**src/rtl/fifo_pkg.sv**
```systemverilog
// fifo_pkg: Gray/binary helpers and default sizing shared by the read- and write-side FIFO blocks.
package fifo_pkg;

    localparam int ADDRSIZE_DEFAULT  = 5;
    localparam int AE_THRESH_DEFAULT = 4;

    function automatic logic [31:0] bin2gray(input logic [31:0] b);
        return b ^ (b >> 1);
    endfunction

    function automatic logic [31:0] gray2bin(input logic [31:0] g);
        logic [31:0] b;
        b = '0;
        for (int i = 0; i < 32; i++) b[i] = ^(g >> i);
        return b;
    endfunction

endpackage

```
**src/rtl/rptr_empty_level_if.sv**
```systemverilog
// rptr_empty_level_if: read-side FIFO status bus between the pointer controller and its consumer.
interface rptr_empty_level_if import fifo_pkg::*; #(
    parameter int ADDRSIZE = ADDRSIZE_DEFAULT
);

    logic                rinc;
    logic [ADDRSIZE:0]   rq2_wptr;
    logic [ADDRSIZE-1:0] raddr;
    logic [ADDRSIZE:0]   rptr;
    logic                rempty;
    logic                raempty;
    logic [ADDRSIZE:0]   rlevel;
    logic                runderflow;

    modport master (
        output rinc, rq2_wptr,
        input  raddr, rptr, rempty, raempty, rlevel, runderflow
    );

    modport slave (
        input  rinc, rq2_wptr,
        output raddr, rptr, rempty, raempty, rlevel, runderflow
    );

endinterface

```
**src/rtl/gray2bin_conv.sv**
```systemverilog
// gray2bin_conv: combinational Gray-to-binary conversion; each bit is the XOR of all Gray bits at or above it.
module gray2bin_conv #(
    parameter int W = 6
) (
    input  logic [W-1:0] gray,
    output logic [W-1:0] bin
);

    genvar i;
    for (i = 0; i < W; i++) begin : g_bit
        assign bin[i] = ^gray[W-1:i];
    end

endmodule

```
**src/rtl/rptr_empty_level.sv**
```systemverilog
// rptr_empty_level: read-side pointer, empty/almost-empty, fill level and sticky underflow for the async FIFO.
module rptr_empty_level import fifo_pkg::*; #(
    parameter int ADDRSIZE  = ADDRSIZE_DEFAULT,
    parameter int AE_THRESH = AE_THRESH_DEFAULT
) (
    input logic               rclk,
    input logic               rrst,
    rptr_empty_level_if.slave bus
);

    localparam int W = ADDRSIZE + 1;
    localparam logic [W-1:0] AE = W'(AE_THRESH);

    logic [W-1:0] rbin;
    logic [W-1:0] rbinnext;
    logic [W-1:0] rgraynext;
    logic [W-1:0] wbin;
    logic [W-1:0] diff;
    logic         rpop;

    assign rpop      = bus.rinc & ~bus.rempty;
    assign rbinnext  = rbin + W'(rpop);
    assign rgraynext = W'(bin2gray(32'(rbinnext)));
    // Wrap-around subtraction gives the occupancy even after either pointer rolls over.
    assign diff      = wbin - rbinnext;
    assign bus.raddr = rbin[ADDRSIZE-1:0];

    gray2bin_conv #(.W(W)) u_g2b (
        .gray (bus.rq2_wptr),
        .bin  (wbin)
    );

    always_ff @(posedge rclk) begin
        if (rrst) begin
            rbin           <= '0;
            bus.rptr       <= '0;
            bus.rempty     <= 1'b1;
            bus.raempty    <= 1'b1;
            bus.rlevel     <= '0;
            bus.runderflow <= 1'b0;
        end else begin
            rbin        <= rbinnext;
            bus.rptr    <= rgraynext;
            bus.rempty  <= (rgraynext == bus.rq2_wptr);
            bus.raempty <= (diff <= AE);
            bus.rlevel  <= diff;
            if (bus.rinc && bus.rempty) bus.runderflow <= 1'b1;
        end
    end

endmodule
```
**src/flat_wrapper.sv**
```systemverilog
// flat-port wrapper written by rule: the top's interface ports become plain ports
module rptr_empty_level_flat import fifo_pkg::*;
#(
    parameter int ADDRSIZE  = ADDRSIZE_DEFAULT,
    parameter int AE_THRESH = AE_THRESH_DEFAULT
)
  (rclk, rrst, bus_rinc, bus_rq2_wptr, bus_raddr, bus_rptr, bus_rempty, bus_raempty, bus_rlevel, bus_runderflow);
  rptr_empty_level_if #(.ADDRSIZE(ADDRSIZE)) bus_i ();
  input logic rclk;
  input logic rrst;
  input wire logic [$bits(bus_i.rinc)-1:0] bus_rinc;
  input wire logic [$bits(bus_i.rq2_wptr)-1:0] bus_rq2_wptr;
  output wire logic [$bits(bus_i.raddr)-1:0] bus_raddr;
  output wire logic [$bits(bus_i.rptr)-1:0] bus_rptr;
  output wire logic [$bits(bus_i.rempty)-1:0] bus_rempty;
  output wire logic [$bits(bus_i.raempty)-1:0] bus_raempty;
  output wire logic [$bits(bus_i.rlevel)-1:0] bus_rlevel;
  output wire logic [$bits(bus_i.runderflow)-1:0] bus_runderflow;
  assign bus_i.rinc = bus_rinc;
  assign bus_i.rq2_wptr = bus_rq2_wptr;
  assign bus_raddr = bus_i.raddr;
  assign bus_rptr = bus_i.rptr;
  assign bus_rempty = bus_i.rempty;
  assign bus_raempty = bus_i.raempty;
  assign bus_rlevel = bus_i.rlevel;
  assign bus_runderflow = bus_i.runderflow;
  rptr_empty_level #(.ADDRSIZE(ADDRSIZE), .AE_THRESH(AE_THRESH)) u_core (.rclk(rclk), .rrst(rrst), .bus(bus_i));
endmodule
```
**config.mk**
```make
export PLATFORM = asap7
export DESIGN_NAME = rptr_empty_level_flat
export DESIGN_NICKNAME = d
export VERILOG_FILES = /design/src/rtl/fifo_pkg.sv /design/src/rtl/rptr_empty_level_if.sv /design/src/rtl/gray2bin_conv.sv /design/src/rtl/rptr_empty_level.sv /design/src/flat_wrapper.sv
export SDC_FILE = /design/constraint.sdc
export NUM_CORES = 1
export LEC_CHECK = 0
export BUFFER_PORTS_ARGS = -buffer_cell BUFx2_ASAP7_75t_R
export CAP_MARGIN = 20
export CORE_MARGIN = 0.75
export CORE_UTILIZATION = 56
export CORNER = TC
export CTS_CLUSTER_DIAMETER = 50
export DETAILED_ROUTE_END_ITERATION = 8
export PLACE_DENSITY_LB_ADDON = 0.15
export SYNTH_ARGS = -nofsm -noshare
export SYNTH_HDL_FRONTEND = slang
export SYNTH_SLANG_ARGS = --single-unit
```
**constraint.sdc**
```tcl
# times in ps, capacitances in fF
create_clock -name rclk -period 595 [get_ports rclk]
set_clock_uncertainty 15 [all_clocks]
set_input_delay 89.25 -clock rclk [delete_from_list [all_inputs] [get_ports rclk]]
set_output_delay 89.25 -clock rclk [all_outputs]
set_load 5 [all_outputs]
```
* Word level (Yosys, flattened, before mapping) *
Cells that the tools add are included.

word-level totals
  register bits = 21
  input port bits = 9

operators by class
  add/sub/neg operators = 2
  $lt $le $gt $ge = 1
  equal/unequal tests = 1
  bitwise operators = 3
  reductions and logical operators = 6

operator list
  cell                                                            count
  adder 6 x 1 -> 6 bit                                            1
  == test 6 bit                                                   1
  less-or-equal comparator 6 x 3 -> 1 bit, second input constant  1
  XOR reduction 6 bit                                             1
  subtractor 6 bit                                                1
  XOR 6 x 5 -> 6 bit                                              1
  XOR reduction 5 bit                                             1
  XOR reduction 4 bit                                             1
  XOR reduction 3 bit                                             1
  XOR reduction 2 bit                                             1
  AND 1 bit                                                       1
  logical AND 1 bit                                               1
  inverter 1 bit                                                  1

* Logic depth before layout (Yosys ltp) *
Gate-level depths: netlist of the first run.

  word-level depth = 5
  mapped depth = 12
  depth with buffers taken out = 11

* Hierarchy *
A second synthesis of the first run with hierarchy kept.

second synthesis, totals
  cell total of the unflattened synthesis = 165
  area, all modules = 21.506 um2

by module, submodules not included
  module            times used  cells an instance  area an instance (um2)  seq. area each (um2)
  rptr_empty_level  1           157                20.281                  5.832
  gray2bin_conv     1           8                  1.225                   0.000

* Least setup slack after synthesis of the first run *
No wires, ideal clock.

  kind = input-to-reg
  start = input port bus_rq2_wptr[3]
  end = register u_core.bus.raempty (netlist name)
  library setup time = 20.5 ps
  data arrival time = 425.2 ps
  required time = 559.5 ps
  setup slack = 134.3 ps
  cell stages on the path = 12
  path buffers = 1
  cell sequence = BUFx3 XNOR2x1 XOR2x2 XNOR2x2 AND2x2 FAx1 INVx1 AO32x1 OA221x2 XOR2x2 AOI221x1 AND4x2

between the ends
  word-level cells in the longest chain between the ends = 3
  elaborated cells on any way between the ends = 6
  classes of those cells = 1 x add/sub; 1 x order compare; 4 x reduce/logical

ends and longest elaborated chain
  element                                      line                    RTL
  start: declaration                           flat_wrapper.sv:12      input wire logic [$bits(bus_i.rq2_wptr)-1:0] bus_rq2_wptr;
  XOR reduction 6 bit (tied with other cells)  gray2bin_conv.sv:11     assign bin[i] = ^gray[W-1:i];
  subtractor 6 bit *                           rptr_empty_level.sv:25  assign diff = wbin - rbinnext;
  less-or-equal comparator 6 x 3 -> 1 bit *    rptr_empty_level.sv:45  bus.raempty <= (diff <= AE);

Mark *: on every way between the ends. The rest lies on a longest branch, timed or not.
A chain may end at the register's enable or synchronous reset.

* Final worst setup path of the first run *
  start = input port bus_rq2_wptr[3]
  end = register u_core.bus.raempty (netlist name)

between the ends
  word-level cells in the longest chain between the ends = 3
  elaborated cells on any way between the ends = 6
  classes of those cells = 1 x add/sub; 1 x order compare; 4 x reduce/logical

ends and longest elaborated chain
  element                                      line
  XOR reduction 6 bit (tied with other cells)  gray2bin_conv.sv:11
  subtractor 6 bit *                           rptr_empty_level.sv:25
  less-or-equal comparator 6 x 3 -> 1 bit *    rptr_empty_level.sv:45

Marks and branches as above.

==> results of run 1 <==
synthesized netlist by cell type, drive strengths merged:
cell	count
OR4	3
XOR2	6
INV	25
OR2	3
OA31	2
OA211	2
AO32	2
OA221	1
AOI221	1
FA	1
OR3	3
DFFHQN	20
NOR2	6
AND2	14
OA21	3
AO31	3
AO211	2
AND4	3
XNOR2	27
AOI21	1
NAND2	4
NAND3	1
AO21	11
OAI21	1
BUF	5
AND3	12
state kept, by name, summed over array words and instances, names as in the netlist:
signal                 cells
u_core.bus.raempty         1
u_core.bus.rempty          1
u_core.bus.rlevel          6
u_core.bus.rptr            5
u_core.bus.runderflow      1
u_core.rbin                6
final timing paths:
kind | to | from | cells past startpoint | slack (ps)
hold / removal | u_core.bus.rptr[3]$_SDFF_PP0_ | rrst | 2 | 47
setup / recovery | u_core.bus.raempty$_SDFF_PP1_ | bus_rq2_wptr[3] | 12 | 166
setup reg to reg | u_core.bus.raempty$_SDFF_PP1_ | u_core.rbin[0]$_SDFF_PP0_ | 10 | 171
hold reg to reg | u_core.bus.runderflow$_SDFFE_PP0P_ | u_core.bus.runderflow$_SDFFE_PP0P_ | 3 | 63
through the flow:
step	util	setup slack [ps]	instance area (sq um)	hold WS [ps]	cells
6_report	0.677	166	24.7	46.6	233
5_1_grt	0.677	159	24.7	44.2	233
4_1_cts	0.677	168	24.7	45.8	233
3_5_place_dp	0.669	111	24.5	65.1	229
3_3_place_gp	0.669	119	24.5	64.4	229
2_1_floorplan	-	134	21.6	68.1	162
critical path: cells and delay by family:
family	cells	cell delay [ps]
adders and majority gates	1	32
buffers and inverters	2	47
and+or+nand+nor	2	62
AOI/OAI and AO/OA	3	81
xor gates and xnor gates	4	136
routing by layer:
metal / track usage / up-vias / share of wire
M5: 0.0271 / 0 / 0.037
M1: - / 573 / -
M4: 0.0242 / 19 / 0.058
M3: 0.161 / 47 / 0.50
M6: 0 / 0 / 0
M7: 0 / - / 0
M2: 0.166 / 741 / 0.40
kinds of logic after synthesis:
family | count (synthesis) | synth area share
flops | 20 | 0.270
xor+xnor | 33 | 0.248
simple gates | 49 | 0.212
buf+inv | 30 | 0.0736
fa+ha+maj | 1 | 0.00945
compound gates | 29 | 0.186
final cells by class:
cell class                 instances  area (sq um)  share of cell area
inverter                          25          1.12              0.0454
sequential                        20          5.83               0.236
tap                               44          1.28              0.0519
timing repair buffer              28          2.04              0.0825
multi-input combinational        112          14.2               0.573
clock buffer                       3         0.219             0.00884
clock inverter                     1        0.0729             0.00295
power by group:
group / leakage (nW) / internal, mW / total (mW) / switching (mW)
clock: 0.281 / 0.00595 / 0.0193 / 0.0134
combinational: 16.1 / 0.0250 / 0.0507 / 0.0257
sequential: 4.48 / 0.0453 / 0.0471 / 0.00181
total: 20.9 / 0.0763 / 0.117 / 0.0409
==> flow_summary_export.csv, run 1 <==
group,metric,value,unit
place,place.gp.congestion,0.495,
setup_path,critPathMaxStageDelay,39,ps
cts,cts.clk_slew.worst_paths,37,ps
setup_path,endpoint_kind,"flop",
timing,finalSetupViolCount,0,
logic_synthesis,syn_area_per_cell,0.133,sq um
floorplanning,die_x,7.71,um
routing,first_iter_violations,39,
finish,diodes,0,
grt,grt_max_degree,17,
floorplanning,start_util,0.591,
logic_synthesis,ys_ff_latch,20,
cts,cts_max_level,1,
finish,layout_commonest_cell,"BUFx2",
floorplanning,core_area,36.6,sq um
setup_path,worstPathRequired,616,ps
status,status,"complete, no violations",
routing,drcViolationCount,0,
routing,vias,1380,
setup_path,critical_path.cell_chain,"BUFx2 -> XNOR2x1 -> XOR2x2 -> XNOR2x2 -> AND2x2 -> FAx1 -> INVx1 -> AO32x1 -> OA221x2 -> XOR2x2 -> AOI221x1 -> AND4x2",
routing,ant_nets,0,
setup_path,arrival,450,ps
min_path,min_path_type,"in -> reg",
setup_path,cp_slowest_cell,"XNOR2x2",
floorplanning,die_h,7.71,um
setup_path,startpoint_type,"primary input",
logic_synthesis,seq_area_frac_synth,0.270,
timing,fmax,2330,MHz
power,ir_worst_vdd,0.00129,V
grt,gr-total-overflow,0,
logic_synthesis,yosysTopAreaCellShare,0.270,
floorplanning,die_area,59.4,sq um
timing,hold_viol,0,
place,port-buffer-count,28,
timing,maxSlewViolCount,0,
cts,cts_buffers,3,
cts,cts_post_setup_buffers_inserted,0,
timing,min_period,429,ps
cts,clk_latency,48,ps
place,dp_hpwl,285,um
setup_path,crit_fanout,6,
run,cap_viol_max_count,0,
floorplanning,io_pins,29,
routing,drt-total-wl,347,um
finish,area_growth,14.6,%
routing,dr.pass1.iters,2,
setup_path,crit_path_frequent_cell,"XOR2x2",
timing,final.setup.tns,0,ps
grt,grt_pass1_wl,582,um
timing,worstMarginPinSlew,110,ps
cts,cts_buffer_depth,2,
timing,maxSlewHeadroom,0.655,
logic_synthesis,yosysWarnings,1,
timing,rsz0062_at_grt,"false",
routing,wl_m3,173,um
grt,grt_pass1_vias,1331,
finish,fin_nets,200,
power,power,0.117,mW
grt,grt_util_all_layers,0.0781,
cts,cts_tree,"built",
logic_synthesis,yosys.cell_types.count,35,
setup_path,critPathKind,"in -> reg",
power,power.density,4740,nW/um^2
power,leakage,20.9,nW
timing,post-route-period-util,0.721,
logic_synthesis,synthCells,162,
logic_synthesis,yosysTopAreaCell,"DFFHQNx1",
routing,route.m4.wl,20,um
logic_synthesis,yosys-top-cells-area,"DFFHQNx1 27%, XNOR2x2 16%, AND2x2 5.7%",
routing,post_drt_via_cell_ratio,5.92,
floorplanning,rows,22,
finish,layout-drive-gt1-share,0.503,
cts,cts_hold_buf,0,
routing,m2Wirelength,139,um
cts,root_buffer,"BUFx2",
routing,routedWlPerCell,1.49,um
logic_synthesis,synthesis.area,21.6,sq um
cts,cts_repair_resize_count,0,
logic_synthesis,syn-num-nets,172,
cts,numClockSinks,20,
finish,nFillCells,197,
finish,mostFrequentLayoutCells,"31 x BUFx2, 24 x INVx1, 22 x XNOR2x2",
(Power assumes the default switching activity.)
==> inputs of run 2 (changes only) <==
--- a/config.mk
+++ b/config.mk
@@ -5,10 +5,11 @@
 export SDC_FILE = /design/constraint.sdc
 export NUM_CORES = 1
 export LEC_CHECK = 0
+export ABC_AREA = 1
 export BUFFER_PORTS_ARGS = -buffer_cell BUFx2_ASAP7_75t_R
 export CAP_MARGIN = 20
 export CORE_MARGIN = 0.75
-export CORE_UTILIZATION = 56
+export CORE_UTILIZATION = 52
 export CORNER = TC
 export CTS_CLUSTER_DIAMETER = 50
 export DETAILED_ROUTE_END_ITERATION = 8
==> constraint.sdc (replaced) <==
# times in ps, capacitances in fF
create_clock -name rclk -period 350 [get_ports rclk]
set_clock_uncertainty 15 [all_clocks]
set_input_delay 52.5 -clock rclk [delete_from_list [all_inputs] [get_ports rclk]]
set_output_delay 52.5 -clock rclk [all_outputs]
set_load 5 [all_outputs]
==> run 2 against run 1 <==
  * Sequential power is 62% higher
  * Synthesized area grew 13%
  * Critical path depth is 1 higher
  * Largest cell class unchanged
  * Highest routed layer unchanged
  * Die area rose by 17%
  * Setup slack got worse by 150 ps
  * Power increased by 77%
  * Combinational power is 95% higher
  * Register-to-register slack got worse by 150 ps
  * Clock power up 68%
  * Core utilization is 1.5 points lower
  * Via count up 18%
==> flow_summary_export.csv, run 2 <==
group,metric,value,unit
status,status,"complete, no violations",
logic_synthesis,yosys.cell_types.count,24,
finish,mostFrequentLayoutCells,"31 x BUFx2, 31 x BUFx3, 30 x INVx1",
setup_path,worstPathRequired,368,ps
cts,cts_tree,"built",
floorplanning,core_area,45.9,sq um
setup_path,crit_fanout,3,
finish,largestRegisters,"u_core.bus.rlevel (6), u_core.rbin (6), u_core.bus.rptr (5)",
min_path,min_path_type,"in -> reg",
grt,grt_util_all_layers,0.0786,
timing,finalSetupViolCount,0,
cts,root_buffer,"BUFx2",
floorplanning,io_pins,29,
logic_synthesis,synth_common_cells,"30 x INVx1, 26 x NOR2x1, 22 x NAND2x1, 20 x DFFHQNx1",
logic_synthesis,seq_area_frac_synth,0.239,
setup_path,crit_path_frequent_cell,"AOI21x1",
setup_path,cp_slowest_cell,"DFFHQNx1",
routing,routedWlPerCell,1.27,um
setup_path,r2r_cells,13,
run,cap_viol_max_count,0,
finish,fin_nets,269,
cts,cts.clk_slew.worst_paths,38,ps
floorplanning,start_util,0.531,
grt,gr-total-overflow,0,
logic_synthesis,synth.most_common_cell,"INVx1",
floorplanning,die_x,8.35,um
logic_synthesis,yosysWarnings,1,
logic_synthesis,async_reset_ff_frac,0,
logic_synthesis,synthXorXnorAreaFrac,0.153,
logic_synthesis,synth_compound_area_frac,0.189,
power,power,0.208,mW
place,port-buffer-count,28,
power,ir_worst_vdd,0.00136,V
finish,area_growth,24.7,%
routing,drt-total-wl,392,um
setup_path,critPathMaxStageDelay,68,ps
finish,utilization,0.662,
logic_synthesis,synthesis.area,24.4,sq um
timing,maxSlewViolCount,0,
timing,fmax,3010,MHz
timing,final.setup.tns,0,ps
routing,vias,1625,
routing,drcViolationCount,0,
grt,grt_pass1_vias,1589,
cts,cts_buffers,3,
timing,hold_viol,0,
cts,numClockSinks,20,
place,place.gp.congestion,0.505,
setup_path,arrival,350,ps
timing,rsz0062_at_grt,"false",
floorplanning,rows,25,
floorplanning,die_area,69.7,sq um
power,power.density,6830,nW/um^2
grt,grt_max_degree,15,
setup_path,worstReg2RegEnd,"u_core.bus.raempty$_SDFF_PP1_",
logic_synthesis,yosysTopAreaCellShare,0.239,
logic_synthesis,synthSimpleGateAreaFrac,0.330,
logic_synthesis,yosysTopAreaCell,"DFFHQNx1",
cts,cts_buffer_depth,2,
routing,dr.pass1.iters,2,
timing,maxSlewHeadroom,0.652,
floorplanning,die_h,8.35,um
setup_path,critPathKind,"reg -> reg",
place,dp_hpwl,364,um
min_path,whs_path_depth,2,
place,dp.cells,303,
logic_synthesis,synthAdderAreaFrac,0.00837,
logic_synthesis,synthCells,200,
timing,min_period,332,ps
setup_path,r2r_setup_slack,18,ps
logic_synthesis,synth_comb_area_leader,"simple AND/OR/NAND/NOR gates",
finish,layout-drive-gt1-share,0.411,
logic_synthesis,syn_area_per_cell,0.122,sq um
routing,post_drt_via_cell_ratio,5.28,
timing,hold_ws,12.5,ps
grt,grt_pass1_wl,679,um
finish,instances_no_fill,308,
setup_path,rr_startpoint,"u_core.bus.rempty$_SDFF_PP1_",
routing,ant_nets,0,
min_path,min_from,"rrst",
cts,cts_max_level,1,
finish,diodes,0,
logic_synthesis,syn-num-nets,210,
cts,clk_latency,48,ps
setup_path,critical_path.cell_chain,"NAND2x2 -> AND2x2 -> NOR2x1 -> INVx1 -> AOI21x1 -> FAx1 -> BUFx3 -> AOI21x1 -> NOR2x2 -> NOR2x1 -> AOI21x1 -> NAND2x1 -> OAI21x1",
timing,post-route-period-util,0.948,
min_path,hold-path-endpoint,"u_core.bus.rptr[3]$_SDFF_PP0_",
logic_synthesis,yosys-top-cells-area,"DFFHQNx1 24%, XOR2x2 12%, NOR2x1 9.3%",
routing,first_iter_violations,7,
timing,worstMarginPinSlew,111,ps
power,leakage,25.3,nW
logic_synthesis,ys.flop_type,"DFFHQNx1",
logic_synthesis,ys_ff_latch,20,
setup_path,endpoint_kind,"flop",
setup_path,startpoint_type,"flop",
-- run 2: cell types whose count changed in the layout (fill, tap and decap cells not counted), sizes merged, moves of 18 or more --
cell,before,now
NAND2,4,28
BUF,31,62
AOI21,1,19
OAI21,1,19
NOR2,6,27
XNOR2,27,4
-- run 2: worst max-delay path by stage --
stage / from / to / slack (ps) / cells after the start
after CTS: u_core.bus.rempty$_SDFF_PP1_ / u_core.bus.raempty$_SDFF_PP1_ / 6 / 13
after detailed placement: bus_rq2_wptr[5] / u_core.bus.raempty$_SDFF_PP1_ / -7 / 12
after global placement: bus_rq2_wptr[5] / u_core.bus.raempty$_SDFF_PP1_ / -1 / 12
after floorplan: bus_rq2_wptr[4] / u_core.bus.raempty$_SDFF_PP1_ / -6 / 13
final: u_core.bus.rempty$_SDFF_PP1_ / u_core.bus.raempty$_SDFF_PP1_ / 18 / 13
after global routing: u_core.bus.rempty$_SDFF_PP1_ / u_core.bus.raempty$_SDFF_PP1_ / 0.1 / 13
-- run 2: worst max-delay path: cells and delay by family, from the launching register on --
| family | cells | cell delay, ps |
|---|---|---|
| AOI/OAI and AO/OA | 4 | 55 |
| buffers and inverters | 2 | 40 |
| adders and majority gates | 1 | 30 |
| DFF | 1 | 68 |
| and+or+nand+nor | 6 | 106 |
-- run 2: repair_timing --
action,4_1_cts,5_1_grt
setup buffers,0,1
endpoints found under the setup margin,0,1
resized for setup,0,1
hold buffers,0,0
-- run 2: through the flow --
stage	setup slack, ps	cell area (sq um)
after floorplan	-5.90	24.4
after global placement	-0.961	30.0
after detailed placement	-6.66	30.0
after CTS	5.86	30.3
after global routing	0.114	30.4
final	18.2	30.4
-- run 2: logic make-up (layout without fill, tap and decap cells) --
family / after synthesis / after routing
compound gates: 40 / 40
fa+ha+maj: 1 / 1
simple gates: 79 / 79
buf+inv: 37 / 95
flops: 20 / 20
xor+xnor: 23 / 23
-- run 2: cell type report --
class / count / area [sq um]
clock buffer: 3 / 0.219
clock inverter: 1 / 0.0729
fill: 267 / 15.5
inverter: 32 / 1.43
multi-input combinational: 143 / 16.6
sequential: 20 / 5.83
tap: 50 / 1.46
timing repair buffer: 59 / 4.75
-- run 2: layer usage --
metal,global-route usage,share of wire,up-vias,routed length (um)
M1,-,-,726,-
M2,0.168,0.39,849,154
M3,0.173,0.54,35,211
M4,0.0133,0.038,15,15
M5,0.0217,0.026,0,10
M6,0,0,0,0
M7,0,0,-,0
-- run 2: power breakdown --
part / switching (mW) / internal, mW / total [mW] / leakage (nW)
Sequential: 0.00205 / 0.0740 / 0.0761 / 4.47
Clock: 0.0223 / 0.0101 / 0.0325 / 0.281
Combinational: 0.0564 / 0.0427 / 0.0991 / 20.6
Total: 0.0808 / 0.127 / 0.208 / 25.3
==> inputs of run 3 (changes only) <==
--- a/config.mk
+++ b/config.mk
@@ -9,11 +9,14 @@
 export BUFFER_PORTS_ARGS = -buffer_cell BUFx2_ASAP7_75t_R
 export CAP_MARGIN = 20
 export CORE_MARGIN = 0.75
-export CORE_UTILIZATION = 52
+export CORE_UTILIZATION = 51
 export CORNER = TC
 export CTS_CLUSTER_DIAMETER = 50
 export DETAILED_ROUTE_END_ITERATION = 8
 export PLACE_DENSITY_LB_ADDON = 0.15
+export REMOVE_ABC_BUFFERS = 1
 export SYNTH_ARGS = -nofsm -noshare
 export SYNTH_HDL_FRONTEND = slang
+export SYNTH_HIERARCHICAL = 1
+export SYNTH_MINIMUM_KEEP_SIZE = 0
 export SYNTH_SLANG_ARGS = --single-unit
==> run 3 against run 2 <==
  * The run now ends with setup timing unresolved
  * Clock power is 11% lower
  * Routed wire length decreased by 13%
  * Combinational power down 5.5%
  * Hold slack improved by 6.3 ps
  * Die area decreased by 10%
  * Via count down 13%
  * Design area fell by 11%
  * Count of clock-buffer cells in the layout unchanged
  * Global-route usage decreased by 0.12 points
  * Critical path depth down 2
  * Critical endpoint is now u_core/bus.raempty$_SDFF_PP1_
  * Largest cell class unchanged
  * Largest power group unchanged
==> flow_summary_export.csv, run 3 <==
group,metric,value,unit
run,cap_viol_max_count,0,
finish,layout-drive-gt1-share,0.471,
routing,drt-total-wl,340,um
logic_synthesis,synthesis.area,21.0,sq um
setup_path,endpoint_kind,"flop",
cts,cts_max_level,1,
setup_path,critical-path-top-delay-family,"adder cells",
timing,finalSetupViolCount,1,
routing,ant_nets,0,
logic_synthesis,yosys-top-cells-area,"DFFHQNx1 28%, XOR2x2 12%, AOI21x1 6.7%",
timing,min_period,352,ps
power,power.density,7470,nW/um^2
routing,post_drt_via_cell_ratio,5.28,
power,switching_power,0.0720,mW
timing,maxSlewHeadroom,0.799,
floorplanning,die_h,7.91,um
logic_synthesis,synth_common_cells,"27 x INVx1, 20 x DFFHQNx1, 16 x XOR2x2, 14 x NOR2x1",
finish,largestRegisters,"u_core/bus.rlevel (6), u_core/bus.rptr (6), u_core/rbin (5)",
logic_synthesis,yosysWarnings,34,
routing,drcViolationCount,0,
cts,cts_buffer_depth,2,
status,status,"finished with violations",
routing,first_iter_violations,12,
cts,clk_latency,46,ps
min_path,hold-path-endpoint,"u_core/bus.rlevel[1]$_SDFF_PP0_",
routing,routedWlPerCell,1.27,um
timing,hold_viol,0,
setup_path,critical_path.cell_chain,"BUFx3 -> NOR2x2 -> XOR2x2 -> FAx1 -> FAx1 -> AND2x2 -> INVx2 -> AOI21x1 -> AOI21x1 -> OAI21x1 -> AOI21x1",
place,place.gp.congestion,0.496,
grt,grt_util_all_layers,0.0773,
timing,setup_slack,-1.76,ps
logic_synthesis,ys_ff_latch,20,
timing,rsz0062_at_grt,"true",
logic_synthesis,synth.most_common_cell,"INVx1",
logic_synthesis,yosysTopAreaCellShare,0.278,
setup_path,worstPathRequired,369,ps
finish,layout_commonest_cell,"BUFx2",
cts,cts_tree,"built",
power,ir_worst_vdd,0.00246,V
grt,grt_pass1_vias,1445,
setup_path,critPathKind,"reg -> reg",
cts,numClockSinks,20,
setup_path,cp_slowest_cell,"DFFHQNx1",
setup_path,worstReg2RegEnd,"u_core/bus.raempty$_SDFF_PP1_",
setup_path,startpoint_type,"flop",
place,port-buffer-count,28,
min_path,min_from,"rrst",
setup_path,crit_buf_inv,2,
floorplanning,core_area,39.6,sq um
finish,mostFrequentLayoutCells,"31 x BUFx2, 30 x BUFx3, 26 x INVx1",
cts,cts.clk_slew.worst_paths,33,ps
finish,fin_nets,234,
setup_path,rr_startpoint,"u_core/rbin[0]$_SDFF_PP0_",
timing,maxSlewViolCount,0,
min_path,min_path_type,"in -> reg",
logic_synthesis,async_reset_ff_frac,0,
logic_synthesis,ys.flop_type,"DFFHQNx1",
routing,vias,1410,
grt,gr-total-overflow,0,
logic_synthesis,syn_area_per_cell,0.129,sq um
setup_path,r2r_cells,11,
status,violations,"setup timing",
floorplanning,io_pins,29,
finish,diodes,0,
floorplanning,die_x,7.91,um
power,power,0.202,mW
power,clkPwrFrac,0.144,
cts,cts_buffers,3,
min_path,whs_path_depth,2,
power,sw_frac_of_total,0.357,
place,dp_hpwl,303,um
routing,dr.pass1.iters,2,
grt,grt_max_degree,11,
setup_path,critPathMaxStageDelay,71,ps
logic_synthesis,yosys.cell_types.count,27,
power,p_int,0.129,mW
floorplanning,rows,23,
place,dp_slack,-60.7,ps
cts,cts_post_setup_buffers_inserted,0,
timing,hold_ws,18.8,ps
setup_path,crit_path_frequent_cell,"AOI21x1",
power,seqPwrFrac,0.392,
logic_synthesis,seq_area_frac_synth,0.278,
timing,worstMarginPinSlew,64.2,ps
setup_path,crit_fanout,3,
timing,post-route-period-util,1.01,
grt,grt_pass1_wl,584,um
power,leakage,23.2,nW
floorplanning,die_area,62.6,sq um
setup_path,arrival,371,ps
timing,fmax,2840,MHz
logic_synthesis,synthCells,163,
finish,utilization,0.681,
cts,root_buffer,"BUFx2",
setup_path,r2r_setup_slack,-2,ps
power,power_frac_comb,0.464,
logic_synthesis,yosysTopAreaCell,"DFFHQNx1",
floorplanning,start_util,0.530,
setup_path,cp-startpoint,"u_core/rbin[0]$_SDFF_PP0_",
finish,area_growth,28.5,%
-- run 3: cell types whose count changed after synthesis, sizes merged, moves of 2 or more --
cell	change
AND2	-3
AND3	+4
AOI21	-7
BUF	-2
NAND2	-13
NOR2	-10
OAI21	-8
XNOR2	-3
-- run 3: metrics by stage --
step / TNS, ps / instances / cell area (sq um)
after floorplan: -45.3 / 160 / 20.7
after global placement: -66.3 / 264 / 26.7
after detailed placement: -86.6 / 264 / 26.7
after CTS: -4.25 / 267 / 27.0
after global routing: -13.8 / 267 / 27.0
final: -1.76 / 267 / 27.0
-- run 3: worst max path at each step --
| stage | cells after the start | slack [ps] | end |
|---|---|---|---|
| 2_1_floorplan | 13 | -45 | u_core/bus.raempty$_SDFF_PP1_ |
| 3_3_place_gp | 14 | -50 | u_core/bus.raempty$_SDFF_PP1_ |
| 3_5_place_dp | 14 | -61 | u_core/bus.raempty$_SDFF_PP1_ |
| 4_1_cts | 11 | -4 | u_core/bus.raempty$_SDFF_PP1_ |
| 5_1_grt | 11 | -14 | u_core/bus.raempty$_SDFF_PP1_ |
| 6_report | 11 | -2 | u_core/bus.raempty$_SDFF_PP1_ |
-- run 3: timing repair --
item | CTS | global route
setup endpoints to repair | 1 | 1
gates resized for setup | 2 | 0
pin swaps | 4 | 1
endpoints found under the hold margin | 0 | 0
hold buffers | 0 | 0
-- run 3: cell type report --
| type | count | area [sq um] |
|---|---|---|
| clock buffer | 3 | 0.219 |
| fill | 212 | 12.6 |
| inverter | 33 | 1.57 |
| multi-input combinational | 107 | 13.3 |
| sequential | 20 | 5.83 |
| tap | 46 | 1.34 |
| timing repair buffer | 58 | 4.67 |
-- run 3: power groups by stage --
stage	combinational, mW	clock, mW	sequential [mW]
2_1_floorplan	0.0628	0	0.0821
4_1_cts	0.0943	0.0298	0.0789
3_5_place_dp	0.0937	0	0.0820
5_1_grt	0.0981	0.0324	0.0792
3_3_place_gp	0.0926	0	0.0819
6_report	0.0936	0.0290	0.0789
-- run 3: logic make-up after synthesis --
| family | count (synthesis) | synth area share |
|---|---|---|
| AO/OA/AOI/OAI | 26 | 0.141 |
| AND/OR/NAND/NOR | 59 | 0.317 |
| adder cells (fa/ha/maj) | 2 | 0.0195 |
| buffers and inverters | 36 | 0.0896 |
| XOR/XNOR | 20 | 0.155 |
| flip-flops | 20 | 0.278 |
-- run 3: per-layer routing --
layer	part of all wire	up-vias	track usage	wire length, um
M7	0	-	0	0
M4	0.068	17	0.0174	23
M3	0.52	58	0.174	178
M5	0.038	0	0.0278	13
M1	-	603	-	-
M6	0	0	0	0
M2	0.36	732	0.154	124
